## config.mk

```make
export PLATFORM = asap7
export DESIGN_NAME = mem_port_arbiter
export DESIGN_NICKNAME = d
export VERILOG_FILES = /design/src/rtl/mem_port_arbiter.sv
export SDC_FILE = /design/constraint.sdc
export NUM_CORES = 1
export LEC_CHECK = 0
export CAP_MARGIN = 10
export CELL_PAD_IN_SITES_DETAIL_PLACEMENT = 0
export CELL_PAD_IN_SITES_GLOBAL_PLACEMENT = 2
export CORE_MARGIN = 1
export CORE_UTILIZATION = 35
export CORNER = BC
export CTS_BUF_LIST = BUFx4_ASAP7_75t_R BUFx8_ASAP7_75t_R BUFx16f_ASAP7_75t_R
export DETAILED_ROUTE_END_ITERATION = 8
export DONT_BUFFER_PORTS = 1
export GPL_TIMING_DRIVEN = 1
export MAX_ROUTING_LAYER = M5
export PLACE_DENSITY = 0.82
export SLEW_MARGIN = 20
export SYNTH_ARGS = -nofsm -noshare
export SYNTH_HDL_FRONTEND = slang
export SYNTH_SLANG_ARGS = --single-unit
```

## constraint.sdc

```tcl
# times in ps, capacitances in fF
create_clock -name clk -period 850 [get_ports clk]
set_input_delay 170 -clock clk [delete_from_list [all_inputs] [get_ports clk]]
set_output_delay 170 -clock clk [all_outputs]
set_load 2 [all_outputs]
```

## src/rtl/mem_port_arbiter.sv

```systemverilog
// mem_port_arbiter: two-port round-robin arbiter and sequencer for one shared memory.
// Ports:
//   clk, rst                  clock, asynchronous active-high reset
//   req_i, we_i               per-port request and write enable (bit p = port p)
//   addr0_i/addr1_i           per-port address
//   wdata0_i/wdata1_i         per-port write data
//   gnt_o, rvalid_o           one-cycle grant / read-data-valid pulses, one-hot or zero
//   rdata_o                   captured read data, shared by both ports
//   busy_o                    high whenever the sequencer is not idle
//   mem_addr_o, mem_wdata_o   memory address and write data, held for the whole transfer
//   mem_we_o                  memory write strobe
//   mem_rdata_i               memory read data, valid RD_LAT cycles after the address cycle
module mem_port_arbiter #(
    parameter int WIDTH  = 32,
    parameter int ADDR_W = 32,
    parameter int RD_LAT = 1
) (
    input  logic              clk,
    input  logic              rst,
    input  logic [1:0]        req_i,
    input  logic [1:0]        we_i,
    input  logic [ADDR_W-1:0] addr0_i,
    input  logic [ADDR_W-1:0] addr1_i,
    input  logic [WIDTH-1:0]  wdata0_i,
    input  logic [WIDTH-1:0]  wdata1_i,
    output logic [1:0]        gnt_o,
    output logic [1:0]        rvalid_o,
    output logic [WIDTH-1:0]  rdata_o,
    output logic              busy_o,
    output logic [ADDR_W-1:0] mem_addr_o,
    output logic [WIDTH-1:0]  mem_wdata_o,
    output logic              mem_we_o,
    input  logic [WIDTH-1:0]  mem_rdata_i
);
    typedef enum logic [1:0] {IDLE, ISSUE, WAIT, RESP} state_t;

    state_t     state, state_n;
    logic       last, win, we_q;
    logic [3:0] cnt;
    logic       arb, pick;

    assign arb  = (state == IDLE) || (state == RESP);
    // On a tie the port that was not granted last wins.
    assign pick = (req_i == 2'b11) ? ~last : req_i[1];

    always_comb begin
        state_n = state;
        state_n = arb              ? (|req_i ? ISSUE : IDLE) :
                  (state == ISSUE) ? (we_q ? IDLE : WAIT) :
                  (cnt == 4'd1)    ? RESP : WAIT;
    end

    always_ff @(posedge clk or posedge rst) begin
        if (rst) begin
            state       <= IDLE;
            last        <= 1'b1;
            win         <= 1'b0;
            we_q        <= 1'b0;
            cnt         <= 4'd0;
            mem_addr_o  <= '0;
            mem_wdata_o <= '0;
            rdata_o     <= '0;
        end else begin
            state <= state_n;
            if (arb && |req_i) begin
                win         <= pick;
                last        <= pick;
                we_q        <= pick ? we_i[1] : we_i[0];
                mem_addr_o  <= pick ? addr1_i : addr0_i;
                mem_wdata_o <= pick ? wdata1_i : wdata0_i;
            end
            if (state == ISSUE && !we_q)
                cnt <= 4'(RD_LAT);
            else if (state == WAIT)
                cnt <= cnt - 4'd1;
            if (state == WAIT && cnt == 4'd1)
                rdata_o <= mem_rdata_i;
        end
    end

    // All handshake outputs decode from registered state only.
    assign gnt_o    = (state == ISSUE) ? (win ? 2'b10 : 2'b01) : 2'b00;
    assign rvalid_o = (state == RESP)  ? (win ? 2'b10 : 2'b01) : 2'b00;
    assign mem_we_o = (state == ISSUE) && we_q;
    assign busy_o   = (state != IDLE);
endmodule

```

# After elaboration in Yosys (flattened, before gate mapping)
# Cells that the tools add are included.
dict set report classes {
  addsub 1
  mul 0
  n_div 0
  order_cmp 0
  eq_ne 5
  shift 0
  n_mux 14
  bitwise_logic 1
  reduce_logical 10
}
# cell count
set ops {}
lappend ops {{32-bit two-way mux} 2}
lappend ops {{2-bit two-way mux} 6}
lappend ops {{4-bit two-way mux} 2}
lappend ops {{2-bit == test, second input constant} 3}
lappend ops {{4-bit by 1-bit == test with 1-bit output, second input constant} 1}
lappend ops {{1-bit logical AND} 4}
lappend ops {{1-bit two-way mux} 4}
lappend ops {{2-bit nonzero test} 2}
lappend ops {{4-bit by 1-bit subtractor with 4-bit output, second input constant} 1}
lappend ops {{2-bit by 1-bit == test with 1-bit output, second input constant} 1}
lappend ops {{2-bit logical NOT} 1}
lappend ops {{2-bit OR reduction} 1}
lappend ops {{1-bit logical NOT} 1}
lappend ops {{1-bit logical OR} 1}
lappend ops {{1-bit inverter} 1}
dict set report totals {
  reg_bits 105
  latch_bits 0
  mem_bits_rw 0
  mem_bits_ro 0
  out_inout_bits 102
  elab_cells 39
  mem_count 0
}

# Logic depth before layout (Yosys ltp)
# Gate-level depths: netlist (run 1).
dict set report logic_depth {
  ltp_word 4
  ltp_mapped 8
  mapped_depth_nobuf 4
}

# Least setup slack after synthesis (run 1)
# No wires, ideal clock.
dict set report synth_path {
  path_type {in2reg}
  startpoint {in req_i[1]}
  endpoint {reg mem_addr_o[0]}
  arrival_time_ps 267.8
  setup_slack_ps 566.8
  path_stages 6
  n_path_buf 2
  path_cell_list {INVx1 > AOI21x1 > BUFx2 > BUFx2 > AOI21x1 > AOI22x1}
}
dict set report synth_between {
  elab_chain_len 3
}
# element line
set synth_lines {}
lappend synth_lines {{start, declared} 20} ;# input logic [1:0] req_i,
lappend synth_lines {{2-bit == test} 44} ;# assign pick = (req_i == 2'b11) ? ~last : req_i[1];
lappend synth_lines {{1-bit two-way mux} 44}
lappend synth_lines {{32-bit two-way mux} 69} ;# mem_addr_o <= pick ? addr1_i : addr0_i;
lappend synth_lines {{end signal, assigned} 69}
lappend synth_lines {{end, declared} 30} ;# output logic [ADDR_W-1:0] mem_addr_o,
# Parallel ways exist; a longest one is shown, timed or not.
# A chain may end at the register's enable or synchronous reset.

# Final worst setup path (run 1)
dict set report layout_path {
  startpoint {reg state[1]}
  endpoint {reg mem_wdata_o[10]}
}
dict set report layout_between {
  elab_chain_len 3
}
# element line
set layout_lines {}
lappend layout_lines {{start, declared} 37} ;# state_t state, state_n;
lappend layout_lines {{start signal, assigned} 64} ;# state <= state_n;
lappend layout_lines {{2-bit == test or 2-bit logical NOT (tied branches)} 42} ;# assign arb = (state == IDLE) || (state == RESP);
lappend layout_lines {{1-bit logical OR (*)} 42}
lappend layout_lines {{1-bit logical AND (*)} 65} ;# if (arb && |req_i) begin
lappend layout_lines {{end signal, assigned} 70} ;# mem_wdata_o <= pick ? wdata1_i : wdata0_i;
lappend layout_lines {{end, declared} 31} ;# output logic [WIDTH-1:0] mem_wdata_o,
# Every way passes the cells marked *; elsewhere a longest branch is shown, timed or not.

==> flow_summary.toml, run 1 <==
[outcome]
status = "complete, no violations"

[routing]
via_per_inst = 6.95
drtIter0Drc = 53
first_pass_iters = 4
wirelength_um = 1800
remaining_drc_errors = 0
detail_route.wl_per_cell_um = 2.41
vias = 5188
wl_m2_um = 729
dr_wl_m4_um = 243
drtAntennaViolNets = 0
dr_wl_m3_um = 712

[die]
fp.dieArea_sq_um = 297
fp-row-count = 56
io_pins = 268
die_y_um = 17.2
core_area_sq_um = 229
start_util = 0.354
fp.dieW_um = 17.2

[global_route]
grt_remaining_overflow = 0
grt_pass1_wl_um = 2730
grt_max_degree = 106
grt_usage = 0.0939
grt_pass1_vias = 4831

[sta]
tns_ps = 0
finalCriticalPeriod_ps = 372
max-slew-margin-rel = 0.260
finalHoldViolCount = 0
fmax_mhz = 2690
fin_crit_sh = 0.437
finalSetupViolations = 0
report.final.slew_viol_count = 0
rsz0062_at_grt = "no"
finalClockSkew_ps = 5.91
tightest_slew_ps = 237

[clock_network]
cts_buffers = 9
clkSinkCount = 105
clk_latency_ps = 52
clk_path_buf_depth = 2
clk_pin_slew_ps = 25
cts_tree = "built"
hold_buffers = 0
post_cts_resized = 0
htreeDepth = 3
cts_setup_buffers = 0
root_buffer = "BUFx4"

[logic_synthesis]
synth_area_leaders = "DFFASRHQNx1, AOI22x1, NAND2x1"
synth_flop_cell = "DFFASRHQNx1"
synth_top_area_cell = "DFFASRHQNx1"
yosys_warnings = 1
ys_ff_latch = 105
synth.avg_cell_area_sq_um = 0.149
synthArstFlopShare = 1.00
synth_common_cells = "DFFASRHQNx1, INVx1, NAND2x1"
syn_inst = 544
yosysSeqAreaShare = 0.490
yosysTopAreaCellShare = 0.490
synth_most_common_cell = "DFFASRHQNx1"
ys_types = 24
syn_area_sq_um = 81.2

[finish]
drive_above_1_share = 0.104
fillers = 1081
antenna_cells = 0
area_growth_syn_to_layout_pct = 7.85
fin_cells = 746
fin_nets = 795

[place]
place_hpwl_um = 1370
placed_cells = 730
numPortBuffers = 0
gp_congestion = 0.591

[pwr]
p_leak_uw = 0.0352
power.density_nw_per_um2 = 12000
peakVddDrop_v = 0.00247
p_total_uw = 1050

[setup_path]
rr_worst_depth = 5
crit_fanout = 67
start_kind = "register"
cpPeakStageDelay_ps = 81
cp-end-kind = "register"
critPathRequiredTime_ps = 894
critPathArrivalTime_ps = 415
cpMaxStageDelayCell = "DFFASRHQNx1"
criticalPathCategory = "reg -> reg"
path_cells = "XNOR2x1 -> OAI21x1 -> BUFx6f -> AOI21x1 -> AOI22x1"

[flow_run]
maxCapViolCount = 0

[worst_hold_path]
whs_path_depth = 1
worstHoldPathType = "reg -> reg"
## sequential cells by signal, summed over array words and instances, names as in the netlist
register	count
last	1
cnt	4
rdata_o	32
we_q	1
state	2
win	1
mem_addr_o	32
mem_wdata_o	32
## placed cells by master, fill, tap and decap left out
master and count:
DFFASRHQNx1 105, TIEHIx1 105, NAND2x1 104, INVx1 103, AOI21x1 66, AOI22x1 65
OA21x2 32, BUFx4 9, AND3x1 7, OAI21x1 6, INVx5 5, BUFx3 5
AND2x2 3, AO21x1 3, INVx2 2, OR3x1 2, BUFx6f 2, XNOR2x1 1
AO21x2 1, OR4x1 1, AO22x2 1, OR5x2 1, OA211x2 1, XNOR2x2 1
CKINVDCx8 1, INVx4 1, BUFx10 1
## where the power goes
group | internal [uW] | switching (uW) | leakage, uW
clock network | 33.1 | 70.9 | 0.00130
logic | 207 | 323 | 0.0211
registers | 338 | 81.4 | 0.0127
total | 578 | 475 | 0.0352
## area by class of cell
class / count / area (sq um) / share of cell area
Clock buffer: 9 / 0.919 / 0.0105
Clock inverter: 7 / 0.919 / 0.0105
Inverter: 105 / 4.62 / 0.0528
Multi-Input combinational cell: 295 / 32.5 / 0.371
Sequential cell: 105 / 39.8 / 0.455
Tap cell: 112 / 3.27 / 0.0373
Tie cell: 105 / 4.59 / 0.0525
Timing Repair Buffer: 8 / 0.933 / 0.0107
## worst max-delay path, delay by kind of cell, from the launching register on
| kind | cells | cell delay, ps |
|---|---|---|
| buf+inv | 1 | 49 |
| compound gates | 3 | 118 |
| xor+xnor | 1 | 37 |
| flops | 1 | 81 |
## stage by stage
stage          worst slack [ps]  hold WS (ps)  instance area [sq um]   util
6_report                    478          38.2                   87.5  0.382
5_1_grt                     470          39.3                   87.5  0.382
4_1_cts                     493          38.5                   87.5  0.382
3_5_place_dp                465          38.4                   85.7  0.374
3_3_place_gp                466          38.3                   85.5  0.373
2_1_floorplan               406          37.1                   85.7      -
## cells by family (layout without fill, tap and decap cells)
| group | count (synthesis) | in the layout | synth area share |
|---|---|---|---|
| AO/OA/AOI/OAI | 175 | 175 | 0.268 |
| buffers and inverters | 143 | 129 | 0.109 |
| AND/OR/NAND/NOR | 118 | 118 | 0.128 |
| flip-flops | 105 | 105 | 0.490 |
| XOR/XNOR | 2 | 2 | 0.00413 |
| other | 1 | 105 | 0.000539 |
## worst paths after layout
path	start	end	slack, ps
setup / recovery	state[1]$_DFF_PP0_	mem_wdata_o[10]$_DFFE_PP0P_	478
hold / removal	mem_wdata_o[0]$_DFFE_PP0P_	mem_wdata_o[0]$_DFFE_PP0P_	38
setup reg to reg	state[1]$_DFF_PP0_	mem_wdata_o[10]$_DFFE_PP0P_	478
hold reg to reg	mem_wdata_o[0]$_DFFE_PP0P_	mem_wdata_o[0]$_DFFE_PP0P_	38
max in group asynchronous	rst	last$_DFFE_PP1P_	634
min in group asynchronous	rst	rdata_o[25]$_DFFE_PP0P_	129
## metal layers
metal	up-vias	share of wire	GRT usage
M7	-	0	-
M5	0	0.063	0.0296
M1	1810	-	-
M2	2846	0.41	0.178
M3	410	0.40	0.113
M6	0	0	-
M4	122	0.14	0.0412
Note: power is estimated with default switching activity, not from simulation.
==> run 2: changes to the inputs <==
--- a/config.mk
+++ b/config.mk
@@ -16,7 +16,7 @@
 export DONT_BUFFER_PORTS = 1
 export GPL_TIMING_DRIVEN = 1
 export MAX_ROUTING_LAYER = M5
-export PLACE_DENSITY = 0.82
+export PLACE_DENSITY = 0.85
 export SLEW_MARGIN = 20
 export SYNTH_ARGS = -nofsm -noshare
 export SYNTH_HDL_FRONTEND = slang
==> constraint.sdc (replaced) <==
# times in ps, capacitances in fF
create_clock -name clk -period 330 [get_ports clk]
set_input_delay 66 -clock clk [delete_from_list [all_inputs] [get_ports clk]]
set_output_delay 66 -clock clk [all_outputs]
set_load 2 [all_outputs]
==> flow_summary.toml, run 2 (same netlist as run 1, synthesis figures left out) <==
[outcome]
status = "complete, no violations"

[sta]
tightest_slew_ps = 161
fin_crit_sh = 0.770
timing.final.ws_setup_ps = 75.9
tns_ps = 0
finalHoldViolCount = 0
rsz0062_at_grt = "no"
max-slew-margin-rel = 0.496
finalSetupViolations = 0
fmax_mhz = 3940
report.final.slew_viol_count = 0
finalCriticalPeriod_ps = 254
finalClockSkew_ps = 3.87

[clock_network]
htreeDepth = 3
clkSinkCount = 105
cts_setup_buffers = 0
clk_latency_ps = 50
cts_tree = "built"
post_cts_resized = 0
hold_buffers = 0
cts_buffers = 9
clk_path_buf_depth = 2
root_buffer = "BUFx4"
clk_pin_slew_ps = 24

[routing]
dr_wl_m3_um = 787
wl_m2_um = 657
via_per_inst = 6.85
wirelength_um = 1890
dr_wl_m4_um = 305
first_pass_iters = 4
remaining_drc_errors = 0
drtIter0Drc = 91
drtAntennaViolNets = 0
vias = 5205
detail_route.wl_per_cell_um = 2.49

[setup_path]
critPathRequiredTime_ps = 372
cpMaxStageDelayCell = "DFFASRHQNx1"
critPathArrivalTime_ps = 296
critPathTopFamily = "flip-flops"
start_kind = "register"
cpPeakStageDelay_ps = 81
crit_fanout = 20
criticalPathCategory = "reg -> reg"
cp-end-kind = "register"
crit_buf_inv = 1
path_cells = "XNOR2x1 -> OAI21x1 -> BUFx3 -> AOI21x1 -> AOI22x1"

[pwr]
p_leak_uw = 0.0365
p_total_uw = 2700
power.density_nw_per_um2 = 30400
peakVddDrop_v = 0.00605

[finish]
fillers = 1093
seq_area_sq_um = 39.8
area_growth_syn_to_layout_pct = 9.41
postLayoutCoreUtil = 0.387
fin_nets = 809
layout_common_cells = "DFFASRHQNx1, TIEHIx1, NAND2x1"
multi_input_area_sq_um = 32.5
antenna_cells = 0
drive_above_1_share = 0.123
fin_cells = 760
reg.largest.list = "mem_addr_o (32), mem_wdata_o (32), rdata_o (32)"

[flow_run]
maxCapViolCount = 0

[worst_hold_path]
worstHoldPathType = "in -> reg"

[global_route]
grt_usage = 0.0991
grt_pass1_wl_um = 2870
grt_max_degree = 42
grt_remaining_overflow = 0
grt_pass1_vias = 5153

[place]
numPortBuffers = 0
place_hpwl_um = 1510
gp_congestion = 0.602
placed_cells = 744
pre_cts_slack_ps = 79.4

[die]
fp.dieArea_sq_um = 297
fp-row-count = 56
core_area_sq_um = 229
die_y_um = 17.2
fp.dieW_um = 17.2
start_util = 0.354
io_pins = 268
-- run 2: changes by cell type in the layout (fill, tap and decap cells not counted) --
cell       change
BUFx3         +13
BUFx8          +4
INVx5          -4
BUFx6f         +2
BUFx10         -1
CKINVDCx8      -1
INVx3          +1
-- run 2: area by class of cell --
type,instances,area share
flip-flops and latches,105,0.448
inverters,105,0.0520
clock inverters,3,0.00296
repair buffers,22,0.0243
clock buffers,13,0.0182
multi-input cells,295,0.366
tie cells,105,0.0517
well taps,112,0.0368
-- run 2: path summary, 6_finish.rpt --
check | start | endpoint | slack, ps | cells past startpoint
max | state[1]$_DFF_PP0_ | mem_wdata_o[31]$_DFFE_PP0P_ | 76 | 5
min reg2reg | mem_wdata_o[12]$_DFFE_PP0P_ | mem_wdata_o[12]$_DFFE_PP0P_ | 38 | 1
min | addr1_i[6] | mem_addr_o[6]$_DFFE_PP0P_ | 16 | 2
min in group asynchronous | rst | mem_wdata_o[14]$_DFFE_PP0P_ | 33 | 1
max in group asynchronous | rst | cnt[3]$_DFFE_PP0P_ | 210 | 2
max reg2reg | state[1]$_DFF_PP0_ | mem_wdata_o[31]$_DFFE_PP0P_ | 76 | 5
-- run 2: metal layers --
metal,GRT usage,part of all wire,vias up
M4,0.0518,0.16,123
M1,-,-,1838
M5,0.0377,0.074,0
M6,-,0,0
M3,0.128,0.42,424
M2,0.164,0.35,2820
M7,-,0,-
-- run 2: worst register-to-register path, stage delays in order (launching register included) --
cell and delay (ps):
DFFASRHQNx1 81, XNOR2x1 37, OAI21x1 41, BUFx3 47, AOI21x1 29, AOI22x1 13
-- run 2: per-stage QoR --
stage          hold slack (ps)  area, sq um
2_1_floorplan             37.1         85.7
3_3_place_gp              38.4         86.9
3_5_place_dp              38.3         86.9
4_1_cts                   13.3         88.8
5_1_grt                   11.5         88.8
6_report                  15.6         88.8
-- run 2: where the power goes --
group          internal, uW  total (uW)  switching [uW]
Sequential              870        1080             210
Combinational           493        1340             844
Clock                   126         285             159
Total                  1490        2700            1210
==> run 3: changes to the inputs <==
==> constraint.sdc (replaced) <==
# times in ps, capacitances in fF
create_clock -name clk -period 220 [get_ports clk]
set_input_delay 44 -clock clk [delete_from_list [all_inputs] [get_ports clk]]
set_output_delay 44 -clock clk [all_outputs]
set_load 2 [all_outputs]
==> flow_summary.toml, run 3 (same netlist as run 1, synthesis figures left out) <==
[setup_path]
reg2reg_slack_ps = 6
r2r-start = "state[0]$_DFF_PP0_"
rr_worst_depth = 7
cp-end-kind = "register"
start_kind = "register"
cpPeakStageDelay_ps = 55
crit_buf_inv = 3
critPathTopFamily = "buffers and inverters"
crit_fanout = 20
criticalPathCategory = "reg -> reg"
path_cells = "XNOR2x1 -> OAI21x1 -> BUFx6f -> BUFx6f -> AOI21x1 -> AOI22x1 -> BUFx2"
cpMaxStageDelayCell = "DFFASRHQNx1"
cpMostUsedCell = "BUFx6f"
rr_endpoint = "mem_wdata_o[15]$_DFFE_PP0P_"
critPathRequiredTime_ps = 257
critPathArrivalTime_ps = 250
startpoint = "state[0]$_DFF_PP0_"

[routing]
vias = 6062
wirelength_um = 1980
drtAntennaViolNets = 0
remaining_drc_errors = 0
detail_route.wl_per_cell_um = 2.12
drtIter0Drc = 106
dr_wl_m4_um = 262
wl_m2_um = 735
first_pass_iters = 4
dr_wl_m3_um = 873
via_per_inst = 6.49

[worst_hold_path]
hold_start = "req_i[1]"
hold_end = "last$_DFFE_PP1P_"
whs_path_depth = 2
worstHoldPathType = "in -> reg"

[sta]
timing.final.ws_setup_ps = 6.37
fmax_mhz = 4680
rsz0062_at_grt = "no"
tns_ps = 0
fin_crit_sh = 0.971
report.final.slew_viol_count = 0
max-slew-margin-rel = 0.626
finalSetupViolations = 0
hold-worst-slack_ps = 4.63
finalClockSkew_ps = 4.85
finalCriticalPeriod_ps = 214
tightest_slew_ps = 120
finalHoldViolCount = 0

[die]
core_area_sq_um = 229
start_util = 0.354
io_pins = 268
die_y_um = 17.2
fp.dieArea_sq_um = 297
fp-row-count = 56
fp.dieW_um = 17.2

[clock_network]
root_buffer = "BUFx4"
clkSinkCount = 105
clk_path_buf_depth = 2
clk_latency_ps = 50
cts_tree = "built"
cts_buffers = 9
cts_setup_buffers = 0
htreeDepth = 3
clk_pin_slew_ps = 23

[global_route]
grt_remaining_overflow = 0
grt_pass1_wl_um = 3090
grt_usage = 0.105
grt_pass1_vias = 5982
grt_max_degree = 37

[pwr]
p_seq_frac = 0.359
peakVddDrop_v = 0.0101
intPower_uw = 2530
p_leak_uw = 0.0447
combPwrFrac = 0.563
swShare = 0.436
p_total_uw = 4490
power.switching_uw = 1960
power.share.clock = 0.078
power.density_nw_per_um2 = 44200

[flow_run]
maxCapViolCount = 0

[place]
numPortBuffers = 0
pre_cts_slack_ps = 26.7
gp_congestion = 0.601
placed_cells = 756
place_hpwl_um = 1540

[finish]
fin_nets = 985
reg.largest.list = "mem_addr_o (32), mem_wdata_o (32), rdata_o (32)"
drive_above_1_share = 0.309
final_common_cell = "BUFx2"
area_growth_syn_to_layout_pct = 25.2
layout_common_cells = "BUFx2, DFFASRHQNx1, TIEHIx1"
antenna_cells = 0
fin_cells = 934

[outcome]
status = "complete, no violations"
## run 3: changes by cell type in the layout (fill, tap and decap cells not counted)
cell    previous run  this run
INVx2              2         3
BUFx3             18        24
BUFx8              4         0
BUFx6f             4        10
BUFx2              0       164
INVx3              1         2
## run 3: per-layer routing
metal | vias up | GRT usage | part of all wire
M1 | 2188 | - | -
M5 | 0 | 0.0303 | 0.053
M2 | 3276 | 0.185 | 0.37
M6 | 0 | - | 0
M4 | 121 | 0.0397 | 0.13
M3 | 477 | 0.144 | 0.44
M7 | - | - | 0
## run 3: final cells by class
| cell class | instances | area, sq um |
|---|---|---|
| Tap cell | 112 | 3.27 |
| Inverter | 105 | 4.62 |
| Clock inverter | 5 | 0.394 |
| Multi-Input combinational cell | 295 | 32.5 |
| Fill cell | 1117 | 128 |
| Sequential cell | 105 | 39.8 |
| Timing Repair Buffer | 198 | 15.5 |
| Tie cell | 105 | 4.59 |
| Clock buffer | 9 | 0.919 |
## run 3: worst max-delay path by stage
stage | slack [ps] | to | cells past startpoint
global route | 3 | mem_wdata_o[21]$_DFFE_PP0P_ | 7
detailed placement | 27 | rdata_o[0]$_DFFE_PP0P_ | 5
floorplan | 37 | last$_DFFE_PP1P_ | 1
global placement | 31 | rdata_o[30]$_DFFE_PP0P_ | 5
finish | 6 | mem_wdata_o[15]$_DFFE_PP0P_ | 7
CTS | 12 | rvalid_o[1] | 3
## run 3: power by group through the flow
stage | sequential, uW | combinational (uW) | clock (uW)
floorplan | 1590 | 2000 | 0
global route | 1630 | 2660 | 376
CTS | 1610 | 2510 | 357
detailed placement | 1630 | 2110 | 0
global placement | 1630 | 2070 | 0
finish | 1610 | 2530 | 350
## run 3: what timing repair did
item	in CTS	in global routing
endpoints found under the hold margin	100	10
resized for setup	0	0
hold buffers	155	9
setup endpoints to repair	0	0
## run 3: worst register-to-register path, stage by stage, from the launching register on
cell and delay [ps]:
DFFASRHQNx1 55, XNOR2x1 28, OAI21x1 14, BUFx6f 18
BUFx6f 40, AOI21x1 18, AOI22x1 13, BUFx2 16
## run 3: stage by stage
stage | util | cell area (sq um)
after global routing | 0.443 | 102
after CTS | 0.440 | 101
after global placement | 0.385 | 88.3
after detailed placement | 0.385 | 88.3
final | 0.443 | 102
after floorplan | - | 85.7
